**src/rtl/axi4s_pkg.sv**
```systemverilog
// axi4s_pkg: helpers shared by the AXI4-Stream blocks
package axi4s_pkg;
    function automatic int keep_width(int data_width);
        return data_width / 8;
    endfunction
endpackage

```
**src/rtl/axi4s_elastic_buffer.sv**
```systemverilog
// axi4s_elastic_buffer: AXI4-Stream circular FIFO with registered handshakes
// and optional store-and-forward gating of whole packets
module axi4s_elastic_buffer
    import axi4s_pkg::*;
#(
    parameter int DATA_WIDTH   = 64,
    parameter int USER_WIDTH   = 1,
    parameter int DEPTH        = 4,
    parameter int PACKET_MODE  = 0,
    parameter int AFULL_THRESH = DEPTH - 1
) (
    input  logic                       clk_i,
    input  logic                       rst_ni,
    input  logic [DATA_WIDTH-1:0]      m_tdata_i,
    input  logic [DATA_WIDTH/8-1:0]    m_tkeep_i,
    input  logic [USER_WIDTH-1:0]      m_tuser_i,
    input  logic                       m_tlast_i,
    input  logic                       m_tvalid_i,
    output logic                       m_tready_o,
    output logic [DATA_WIDTH-1:0]      s_tdata_o,
    output logic [DATA_WIDTH/8-1:0]    s_tkeep_o,
    output logic [USER_WIDTH-1:0]      s_tuser_o,
    output logic                       s_tlast_o,
    output logic                       s_tvalid_o,
    input  logic                       s_tready_i,
    output logic [$clog2(DEPTH):0]     level_o,
    output logic                       almost_full_o
);
    localparam int KW = keep_width(DATA_WIDTH);
    localparam int AW = $clog2(DEPTH);
    localparam int LW = AW + 1;

    typedef struct packed {
        logic [DATA_WIDTH-1:0] data;
        logic [KW-1:0]         keep;
        logic [USER_WIDTH-1:0] user;
        logic                  last;
    } beat_t;

    beat_t         mem [DEPTH];
    beat_t         head;
    logic [AW-1:0] wr_ptr, rd_ptr;
    logic [LW-1:0] level, level_n, pkt, pkt_n;
    logic          open_q, open_n, push, pop;

    assign push    = m_tvalid_i && m_tready_o;
    assign pop     = s_tvalid_o && s_tready_i;
    assign head    = mem[rd_ptr];
    assign {s_tdata_o, s_tkeep_o, s_tuser_o, s_tlast_o} = head;
    assign level_o = level;

    // open_q holds the gate open after a full-without-tlast escape until that packet's tlast leaves
    always_comb begin
        level_n = level + LW'(push) - LW'(pop);
        pkt_n   = pkt + LW'(push && m_tlast_i) - LW'(pop && head.last);
        open_n  = (pop && head.last) ? 1'b0 : (open_q || level == LW'(DEPTH));
    end

    always_ff @(posedge clk_i or negedge rst_ni) begin
        if (!rst_ni) begin
            wr_ptr        <= '0;
            rd_ptr        <= '0;
            level         <= '0;
            pkt           <= '0;
            open_q        <= 1'b0;
            m_tready_o    <= 1'b0;
            s_tvalid_o    <= 1'b0;
            almost_full_o <= 1'b0;
        end else begin
            wr_ptr        <= wr_ptr + AW'(push);
            rd_ptr        <= rd_ptr + AW'(pop);
            level         <= level_n;
            pkt           <= pkt_n;
            open_q        <= open_n;
            m_tready_o    <= level_n < LW'(DEPTH);
            almost_full_o <= int'(level_n) >= AFULL_THRESH;
            s_tvalid_o    <= (level_n != '0) &&
                             (PACKET_MODE == 0 || pkt_n != '0 || level_n == LW'(DEPTH) || open_n);
        end
    end

    always_ff @(posedge clk_i) begin
        if (push) mem[wr_ptr] <= {m_tdata_i, m_tkeep_i, m_tuser_i, m_tlast_i};
    end
endmodule

```
**config.mk**
```make
export PLATFORM = asap7
export DESIGN_NAME = axi4s_elastic_buffer
export DESIGN_NICKNAME = d
export VERILOG_FILES = /design/src/rtl/axi4s_pkg.sv /design/src/rtl/axi4s_elastic_buffer.sv
export SDC_FILE = /design/constraint.sdc
export NUM_CORES = 1
export LEC_CHECK = 0
export BUFFER_PORTS_ARGS = -buffer_cell BUFx4_ASAP7_75t_R
export CORE_AREA = 1.5 1.5 19.3 19.5
export CORNER = TC
export CTS_CLUSTER_SIZE = 8
export DETAILED_ROUTE_END_ITERATION = 12
export DIE_AREA = 0 0 20.8 21
export PLACE_DENSITY = 0.86
export SLEW_MARGIN = 0
export SYNTH_ARGS = -nofsm -noshare
export SYNTH_HDL_FRONTEND = slang
export SYNTH_SLANG_ARGS = --single-unit
```
**constraint.sdc**
```tcl
# times in ps, capacitances in fF
create_clock -name clk_i -period 607 [get_ports clk_i]
set_input_delay 30.35 -clock clk_i [delete_from_list [all_inputs] [get_ports clk_i]]
set_output_delay 30.35 -clock clk_i [all_outputs]
set_load 3 [all_outputs]
```
==> impl_metrics.tcl, run 1 <==
set metrics [dict create \
    first_global_vias 13773 \
    drive_above_1_share_pct 39.94 \
    clock_power_share_pct 12.2 \
    port_buffers 157 \
    ys_top_cells_by_area "DFFHQNx1 (43%), AO21x1 (17%), NOR2x1 (9.7%)" \
    crit_arrival_ps 455 \
    grt_max_degree 80 \
    combPwrFrac_pct 51.6 \
    nFillCells 1445 \
    drt_iter0_drc 347 \
    min_delay_worst_endpoint "mem[1][3]" \
    pwr-share-seq_pct 36.3 \
    die_w_um 20.80 \
    maxCapViolations 0 \
    r2r-end "mem[1][61]" \
    cts_sinks 306 \
    skew_ps 7.964 \
    cp.required_ps 577 \
    yosys.area.top_type "DFFHQNx1" \
    synth_commonest_cells "AO21x1 (390), DFFHQNx1 (296), NOR2x1 (222)" \
    max_freq_mhz 2060 \
    final_nets 2022 \
    period_share_pct 79.97 \
    final_cells 2080 \
    cts_max_level 2 \
    intPower_mw 2.431 \
    total_leakage_power_nw 198.6 \
    crit_type "flop to output pin" \
    tritoncts "done" \
    reg2regPathDepth 6 \
    numCtsBuffers 44 \
    vias 14479 \
    ctsResizeCount 0 \
    globalRouteOverflowTotal 0 \
    synth_area_per_cell_um2 0.1273 \
    swShare_pct 33.49 \
    min_period_ps 485.4 \
    tns_ps 0 \
    die_h_um 21 \
    p_per_area_mw_per_mm2 15450 \
    ys_types 28 \
    via_per_inst 6.961 \
    min_from "m_tkeep_i[1]" \
    setup_viol 0 \
    cts_buffer_depth 3 \
    ios 158 \
    synthArstFlopShare_pct 3.268 \
    synth.most_common_cell "AO21x1" \
    crit_path_start_kind "flop" \
    drt-total-wl_mm 4.056 \
    drc_errors 0 \
    critPathMaxFanout 47 \
    worstMarginPinSlew_ps 262.3 \
    timing.slew.headroom_pct 18.02 \
    hold_class "input pin to flop" \
    rsz0062_at_grt "no" \
    synth.top_cell.area_share_pct 43.12 \
    clock-root-buffer "BUFx4" \
    report.final.hold_viol_count 0 \
    area_delta_synth_final_pct 18.16 \
    ys_seq_area_share_pct 45.02 \
    synthFlopType "DFFHQNx1" \
    regToRegStartpoint "m_tready_o" \
    core_area_um2 316.6 \
    diodes 0 \
    switching_power_mw 1.224 \
    avgRoutedWirePerCell_um 1.950 \
    placed_cells 1772 \
    netlist_area_um2 200.2 \
    r2r_slack_ps 215 \
    whs_path_depth 4 \
    yosysWarningCount 1 \
    postSynthCellCount 1572 \
    place_hpwl_mm 2.218 \
    rows 66 \
    vdd_drop_max_v 0.004722 \
    initial_core_util_pct 63.22 \
    dieArea_um2 436.8 \
    ys_ff_latch 306 \
    status "finished clean" \
    clock_latency_ps 97 \
    worstSetupEndpointType "output pin" \
    first_pass_iters 5 \
    grt_pass1_wl_mm 6.419 \
    grt.total_usage_pct 10.91 \
    place.gp.congestion 0.5410 \
    drtAntennaViolNets 0 \
    finalMaxSlewViolations 0 \
    clkSlewWorstSetupHoldPaths_ps 14 \
]
==> repair_timing <==
item / in CTS / in global routing
setup buffers: 0 / 0
hold endpoints to repair: 310 / 75
hold buffers: 226 / 31
==> flip-flops by register name, indices dropped and copies added, names as in the netlist <==
signal / cells
mem: 296
level_o: 3
rd_ptr: 2
wr_ptr: 2
almost_full_o: 1
m_tready_o: 1
s_tvalid_o: 1
==> worst max path at each step <==
stage,to,depth (start not counted),start,slack [ps]
2_1_floorplan,almost_full_o,7,m_tready_o,316
3_3_place_gp,s_tdata_o[9],5,rd_ptr[1],240
3_5_place_dp,s_tdata_o[9],5,rd_ptr[1],237
4_1_cts,s_tdata_o[29],5,rd_ptr[1],128
5_1_grt,s_tdata_o[29],5,rd_ptr[1],106
6_report,s_tdata_o[29],5,rd_ptr[1],122
==> through the flow <==
step / worst slack (ps) / total power, mW / instance area, µm² / hold WS (ps) / util, %
floorplan: 316.0 / 2.816 / 200.5 / 9.187 / -
global placement: 240.0 / 3.122 / 209.8 / 34.14 / 66.27
detailed placement: 237.0 / 3.141 / 209.8 / 33.87 / 66.27
CTS: 128.1 / 3.643 / 234.2 / 0.01613 / 73.99
global route: 106.2 / 3.777 / 236.5 / 0.03507 / 74.70
finish: 121.6 / 3.655 / 236.5 / 3.862 / 74.70
==> worst max-delay path, stage by stage, from the launching register on <==
cell and delay, ps:
DFFASRHQNx1 129, BUFx3 88, NAND2x1 21, OA211x2 43, AO21x1 25, BUFx4 29
==> layer usage <==
layer / vias to the layer above / part of all wire [%] / track usage [%] / routed length (µm)
M7: - / 0 / 0 / 0
M6: 0 / 0 / 0 / 0
M5: 0 / 3.1 / 2.275 / 125
M4: 136 / 12 / 2.808 / 477
M3: 937 / 49 / 22.88 / 2006
M2: 7613 / 36 / 24.91 / 1446
M1: 5793 / - / - / -
==> layout make-up <==
| cell class | count | area [µm²] | share of cell area, % |
|---|---|---|---|
| tie cells | 10 | 0.4374 | 0.1849 |
| clock inverters | 3 | 0.2479 | 0.1048 |
| inverters | 162 | 7.173 | 3.033 |
| clock buffers | 48 | 7.727 | 3.267 |
| multi-input cells | 990 | 90.43 | 38.23 |
| well taps | 132 | 3.849 | 1.628 |
| flip-flops and latches | 306 | 90.10 | 38.10 |
| repair buffers | 429 | 36.54 | 15.45 |
==> logic make-up (layout without fill, tap and decap cells) <==
group                    count (synthesis)  count (layout)  synth area share [%]
XOR/XNOR                                 5               5                0.4006
AO/OA/AOI/OAI                          525             525                 24.56
buffers and inverters                  275             642                 9.783
other                                    1              10               0.02185
AND/OR/NAND/NOR                        459             459                 20.12
adder cells (fa/ha/maj)                  1               1                0.1020
flip-flops                             306             306                 45.02
==> power by group through the flow <==
| stage | combinational [mW] | clock, mW | sequential, mW |
|---|---|---|---|
| final | 1.88 | 0.444 | 1.33 |
| after global routing | 1.97 | 0.466 | 1.34 |
| after CTS | 1.87 | 0.445 | 1.32 |
| after detailed placement | 1.80 | 0 | 1.34 |
| after global placement | 1.78 | 0 | 1.34 |
| after floorplan | 1.49 | 0 | 1.32 |
==> cells in the final DEF (no fill, tap or decap), types with 4 or more instances in the layout <==
| cell type | count |
|---|---|
| DFFASRHQNx1 | 10 |
| INVx1 | 158 |
| XNOR2x2 | 4 |
| NAND2x1 | 74 |
| OA211x2 | 77 |
| AND2x2 | 148 |
| OA21x2 | 5 |
| AO21x1 | 390 |
| BUFx2 | 260 |
| BUFx4 | 162 |
| BUFx6f | 4 |
| BUFx8 | 40 |
| OR2x2 | 4 |
| BUFx3 | 9 |
| AO21x2 | 52 |
| NOR2x1 | 222 |
| TIEHIx1 | 10 |
| DFFHQNx1 | 296 |
Power figures use the tool's default switching activity.
==> run 2, diff against run 1 <==
--- a/config.mk
+++ b/config.mk
@@ -5,13 +5,14 @@
 export SDC_FILE = /design/constraint.sdc
 export NUM_CORES = 1
 export LEC_CHECK = 0
+export ABC_AREA = 1
 export BUFFER_PORTS_ARGS = -buffer_cell BUFx4_ASAP7_75t_R
-export CORE_AREA = 1.5 1.5 19.3 19.5
+export CORE_AREA = 1.5 1.5 19.8 20
 export CORNER = TC
 export CTS_CLUSTER_SIZE = 8
 export DETAILED_ROUTE_END_ITERATION = 12
-export DIE_AREA = 0 0 20.8 21
-export PLACE_DENSITY = 0.86
+export DIE_AREA = 0 0 21.3 21.5
+export PLACE_DENSITY = 0.8
 export SLEW_MARGIN = 0
 export SYNTH_ARGS = -nofsm -noshare
 export SYNTH_HDL_FRONTEND = slang
==> constraint.sdc (replaced) <==
# times in ps, capacitances in fF
create_clock -name clk_i -period 480 [get_ports clk_i]
set_input_delay 24 -clock clk_i [delete_from_list [all_inputs] [get_ports clk_i]]
set_output_delay 24 -clock clk_i [all_outputs]
set_load 3 [all_outputs]
==> impl_metrics.tcl, run 2 <==
set metrics [dict create \
    status "finished clean" \
    r2r-end "mem[1][27]" \
    ios 158 \
    globalRouteOverflowTotal 0 \
    drt_iter0_drc 221 \
    reg2regPathDepth 7 \
    regToRegStartpoint "m_tready_o" \
    yosys.area.top_type "DFFHQNx1" \
    min_period_ps 426.6 \
    p_per_area_mw_per_mm2 19220 \
    whs_ps 10.35 \
    postCtsSetupBuffers 0 \
    drt-total-wl_mm 3.904 \
    vdd_drop_max_v 0.006460 \
    total_leakage_power_nw 199.6 \
    crit_path_start_kind "flop" \
    cp-startpoint "rd_ptr[0]" \
    postSynthCellCount 1417 \
    critPathMaxFanout 150 \
    ys_types 22 \
    clkSlewWorstSetupHoldPaths_ps 14 \
    netlist_area_um2 193.7 \
    via_per_inst 7.053 \
    vias 13957 \
    rsz0062_at_grt "no" \
    wl_m4_um 355 \
    grt_max_degree 151 \
    maxCapViolations 0 \
    ctsResizeCount 0 \
    area_delta_synth_final_pct 21.52 \
    top_register "mem" \
    synthArstFlopShare_pct 3.268 \
    crit_arrival_ps 403 \
    cts_max_level 2 \
    synth.top_cell.area_share_pct 44.55 \
    place.gp.congestion 0.5449 \
    wl_m2_mm 1.534 \
    synth_area_per_cell_um2 0.1367 \
    setup_viol 0 \
    timing.slew.headroom_pct 26.47 \
    first_global_vias 13150 \
    drc_errors 0 \
    final_cell_mix "NAND2x1 (372), BUFx2 (307), AO21x1 (297)" \
    final_common_cell "NAND2x1" \
    cts_buffer_depth 3 \
    die_h_um 21.50 \
    ys_top_cells_by_area "DFFHQNx1 (45%), NAND2x1 (17%), OA21x2 (16%)" \
    worstSetupEndpointType "output pin" \
    synth_commonest_cells "NAND2x1 (372), AO21x1 (297), DFFHQNx1 (296), OA21x2 (296), BUFx2 (60)" \
    worstMarginPinSlew_ps 235.3 \
    numCtsBuffers 44 \
    final_nets 1920 \
    drtAntennaViolNets 0 \
    cts_sinks 306 \
    largest_reg_flops 296 \
    die_w_um 21.30 \
    grt.total_usage_pct 10.20 \
    dieArea_um2 458.0 \
    rows 68 \
    hold_class "input pin to flop" \
    min_from "m_tvalid_i" \
    port_buffers 157 \
    drive_above_1_share_pct 45.85 \
    avgRoutedWirePerCell_um 1.973 \
    tritoncts "done" \
    tns_ps 0 \
    first_pass_iters 4 \
    ys_seq_area_share_pct 46.51 \
    crit_type "flop to output pin" \
    clock-root-buffer "BUFx4" \
    finalMaxSlewViolations 0 \
    ys_ff_latch 306 \
    whs_path_depth 5 \
    initial_core_util_pct 57.81 \
    grt_pass1_wl_mm 6.372 \
    place_hpwl_mm 2.197 \
    skew_ps 7.658 \
    cp.required_ps 456 \
    wl_m3_mm 1.894 \
    period_share_pct 88.87 \
    synthFlopType "DFFHQNx1" \
    max_freq_mhz 2344 \
    synth.most_common_cell "NAND2x1" \
    diodes 0 \
    report.final.hold_viol_count 0 \
    yosysWarningCount 1 \
    min_delay_worst_endpoint "wr_ptr[0]" \
    clock_latency_ps 96 \
    core_area_um2 335.1 \
    r2r_slack_ps 126 \
]
-- run 2: cell count changes after synthesis, sizes merged, moves of 2 or more --
cell / previous run / this run
AND4: 3 / 0
OR4: 3 / 0
OR3: 2 / 0
OA211: 77 / 0
XNOR2: 4 / 0
NAND2: 74 / 377
AND2: 148 / 1
XOR2: 1 / 8
AO21: 442 / 297
AND3: 3 / 1
NOR2: 222 / 3
INV: 162 / 12
OA21: 5 / 296
OR2: 4 / 0
-- run 2: worst max path at each step --
stage | endpoint | depth (start not counted)
after detailed placement | mem[1][52] | 6
after global routing | s_tdata_o[31] | 5
after global placement | mem[1][52] | 6
final | s_tdata_o[39] | 5
after floorplan | s_tvalid_o | 8
after CTS | s_tdata_o[27] | 6
-- run 2: critical path: stages, from the launching register on --
cell	delay (ps)
DFFASRHQNx1	74
BUFx6f	75
AO21x1	51
AO21x1	27
NAND2x1	15
BUFx4	27
-- run 2: final cells by class --
| type | instances | area (µm²) |
|---|---|---|
| well taps | 136 | 3.966 |
| flip-flops and latches | 306 | 90.10 |
| multi-input cells | 985 | 91.68 |
| inverters | 12 | 0.6124 |
| repair buffers | 482 | 40.88 |
| tie cells | 10 | 0.4374 |
| fillers | 1598 | 99.67 |
| clock buffers | 47 | 7.655 |
| clock inverters | 1 | 0.1021 |
-- run 2: kinds of logic after synthesis --
group | count (synthesis) | share of synthesized area (%)
AO/OA/AOI/OAI | 594 | 29.06
XOR/XNOR | 8 | 0.6623
adder cells (fa/ha/maj) | 1 | 0.1054
buffers and inverters | 125 | 6.148
flip-flops | 306 | 46.51
other | 1 | 0.02258
AND/OR/NAND/NOR | 382 | 17.49
-- run 2: per-layer routing --
metal	vias up	part of all wire, %	track usage [%]
M6	0	0	0
M7	-	0	0
M5	0	3.1	2.123
M3	714	49	20.92
M2	7547	39	24.06
M4	140	9.1	2.479
M1	5556	-	-
-- run 2: stage by stage --
stage | area [µm²] | utilization [%] | power, mW | worst slack [ps] | std cells
4_1_cts | 235.4 | 70.26 | 4.532 | 60.99 | 1979
2_1_floorplan | 194.1 | - | 3.441 | 199.3 | 1426
5_1_grt | 235.4 | 70.26 | 4.684 | 39.39 | 1979
3_5_place_dp | 205.4 | 61.31 | 3.853 | 152.4 | 1626
6_report | 235.4 | 70.26 | 4.525 | 53.40 | 1979
3_3_place_gp | 205.4 | 61.31 | 3.837 | 155.5 | 1626
-- run 2: what timing repair did --
action                                 4_1_cts  5_1_grt
hold buffers                               305        0
endpoints found under the hold margin      311        0
setup endpoints to repair                    0        0
-- run 2: report_power, final --
part / internal (mW) / switching, mW
registers: 1.40 / 0.237
clock network: 0.304 / 0.250
logic: 1.30 / 1.04
==> run 3, diff against run 2 <==
--- a/config.mk
+++ b/config.mk
@@ -12,7 +12,7 @@
 export CTS_CLUSTER_SIZE = 8
 export DETAILED_ROUTE_END_ITERATION = 12
 export DIE_AREA = 0 0 21.3 21.5
-export PLACE_DENSITY = 0.8
+export PLACE_DENSITY = 0.86
 export SLEW_MARGIN = 0
 export SYNTH_ARGS = -nofsm -noshare
 export SYNTH_HDL_FRONTEND = slang
==> impl_metrics.tcl, run 3 (synthesized netlist as in run 2, its figures left out) <==
set metrics [dict create \
    crit_path_cell_trace "BUFx6f > AO21x1 > AO21x1 > NAND2x1 > BUFx4" \
    rows 68 \
    clock_latency_ps 98 \
    via_per_inst 7.047 \
    dieArea_um2 458.0 \
    pwr-share-seq_pct 35.7 \
    nFillCells 1485 \
    final_common_cell "NAND2x1" \
    tns_ps 0 \
    drtAntennaViolNets 0 \
    max_freq_mhz 2319 \
    r2r-end "mem[1][38]" \
    cts_sinks 306 \
    multi_input_area_um2 91.68 \
    grt_max_degree 151 \
    worstSetupEndpointType "output pin" \
    grt_pass1_wl_mm 6.318 \
    grt.total_usage_pct 10.15 \
    cpMostUsedCell "AO21x1" \
    crit_path_start_kind "flop" \
    final_nets 1916 \
    ios 158 \
    cts_max_level 2 \
    rsz0062_at_grt "no" \
    regToRegStartpoint "m_tready_o" \
    dpl_worst_slack_ps 148.1 \
    drc_errors 0 \
    first_pass_iters 4 \
    ctsResizeCount 0 \
    diodes 0 \
    area_delta_synth_final_pct 22.18 \
    crit_type "flop to output pin" \
    crit_arrival_ps 407 \
    place_hpwl_mm 2.108 \
    globalRouteOverflowTotal 0 \
    maxCapViolations 0 \
    tritoncts "done" \
    timing.slew.headroom_pct 20.46 \
    p_total_mw 4.592 \
    vias 13947 \
    switching_power_mw 1.535 \
    r2r_slack_ps 89 \
    critPathMaxFanout 150 \
    drt-total-wl_mm 3.902 \
    vdd_drop_max_v 0.004920 \
    clock_power_share_pct 13.3 \
    cp_slowest_cell "DFFASRHQNx1" \
    initial_core_util_pct 57.81 \
    finalWorstSetupSlack_ps 48.85 \
    drt_iter0_drc 232 \
    report.final.hold_viol_count 0 \
    combPwrFrac_pct 51.0 \
    top_register "mem" \
    whs_path_depth 5 \
    worstMarginPinSlew_ps 254.5 \
    drive_above_1_share_pct 45.85 \
    avgRoutedWirePerCell_um 1.972 \
    reg2regPathDepth 7 \
    clkSlewWorstSetupHoldPaths_ps 14 \
    p_per_area_mw_per_mm2 19400 \
    largest_reg_flops 296 \
    hold_class "input pin to flop" \
    first_global_vias 13135 \
    die_w_um 21.30 \
    min_from "m_tvalid_i" \
    cp.required_ps 456 \
    die_h_um 21.50 \
    swShare_pct 33.42 \
    cts_buffer_depth 3 \
    min_delay_worst_endpoint "wr_ptr[0]" \
    core_area_um2 335.1 \
    period_share_pct 89.82 \
    clock-root-buffer "BUFx4" \
    total_leakage_power_nw 202.2 \
    whs_ps 6.579 \
    intPower_mw 3.057 \
    finalMaxSlewViolations 0 \
    status "finished clean" \
    final_cell_mix "NAND2x1 (372), BUFx2 (309), AO21x1 (297)" \
    regArea_um2 90.10 \
    place.gp.congestion 0.5426 \
    numCtsBuffers 44 \
    min_period_ps 431.2 \
    skew_ps 8.417 \
    port_buffers 157 \
    setup_viol 0 \
    cpPeakStageDelay_ps 74 \
]
==> run 3: changes by cell type in the layout (fill, tap and decap cells not counted) <==
cell and delta:
BUFx10 -1, BUFx2 +2, BUFx24 +4, BUFx3 -4, BUFx6f -1, BUFx8 +1, INVx5 -1
==> run 3: worst max-delay path: cells and delay by family (launching register included) <==
family | cells | cell delay, ps
flip-flops | 1 | 74
AND/OR/NAND/NOR | 1 | 15
AO/OA/AOI/OAI | 2 | 80
buffers and inverters | 2 | 93
==> run 3: timing repair <==
item | CTS | global route
setup buffers | 0 | 0
endpoints found under the hold margin | 311 | 0
hold buffers | 305 | 0
==> run 3: per-layer routing <==
layer / part of all wire, % / wire, µm / up-vias / GRT usage [%]
M4: 9.9 / 388 / 139 / 2.513
M5: 3.1 / 120 / 0 / 2.237
M3: 49 / 1931 / 818 / 21.28
M2: 37 / 1461 / 7438 / 23.25
M7: 0 / 0 / - / 0
M6: 0 / 0 / 0 / 0
M1: - / - / 5552 / -
==> run 3: per-stage QoR <==
step / std cells / area (µm²) / utilization, %
after floorplan: 1426 / 194.1 / -
after global placement: 1622 / 205.6 / 61.36
after detailed placement: 1622 / 205.6 / 61.36
after CTS: 1979 / 236.7 / 70.64
after global routing: 1979 / 236.7 / 70.64
final: 1979 / 236.7 / 70.64
==> run 3: area by class of cell <==
class	count	share of cell area (%)
multi-input cells	985	38.73
inverters	12	0.2587
flip-flops and latches	306	38.07
well taps	136	1.675
clock buffers	52	3.739
repair buffers	478	17.35
tie cells	10	0.1848
==> run 3: worst max-delay path by stage <==
stage | from | endpoint | slack [ps] | depth (start not counted)
after floorplan | s_tvalid_o | s_tvalid_o | 199 | 8
after global routing | rd_ptr[0] | s_tdata_o[42] | 42 | 5
final | rd_ptr[0] | s_tdata_o[42] | 49 | 5
after detailed placement | wr_ptr[0] | mem[0][35] | 148 | 4
after global placement | wr_ptr[0] | mem[0][37] | 151 | 4
after CTS | rd_ptr[0] | s_tdata_o[42] | 64 | 5
==> run 3: power groups by stage <==
stage               clock [mW]  sequential [mW]  combinational [mW]
floorplan                    0             1.63                1.81
global placement             0             1.65                2.18
detailed placement           0             1.66                2.20
CTS                      0.613             1.64                2.34
global route             0.641             1.66                2.45
finish                   0.610             1.64                2.34
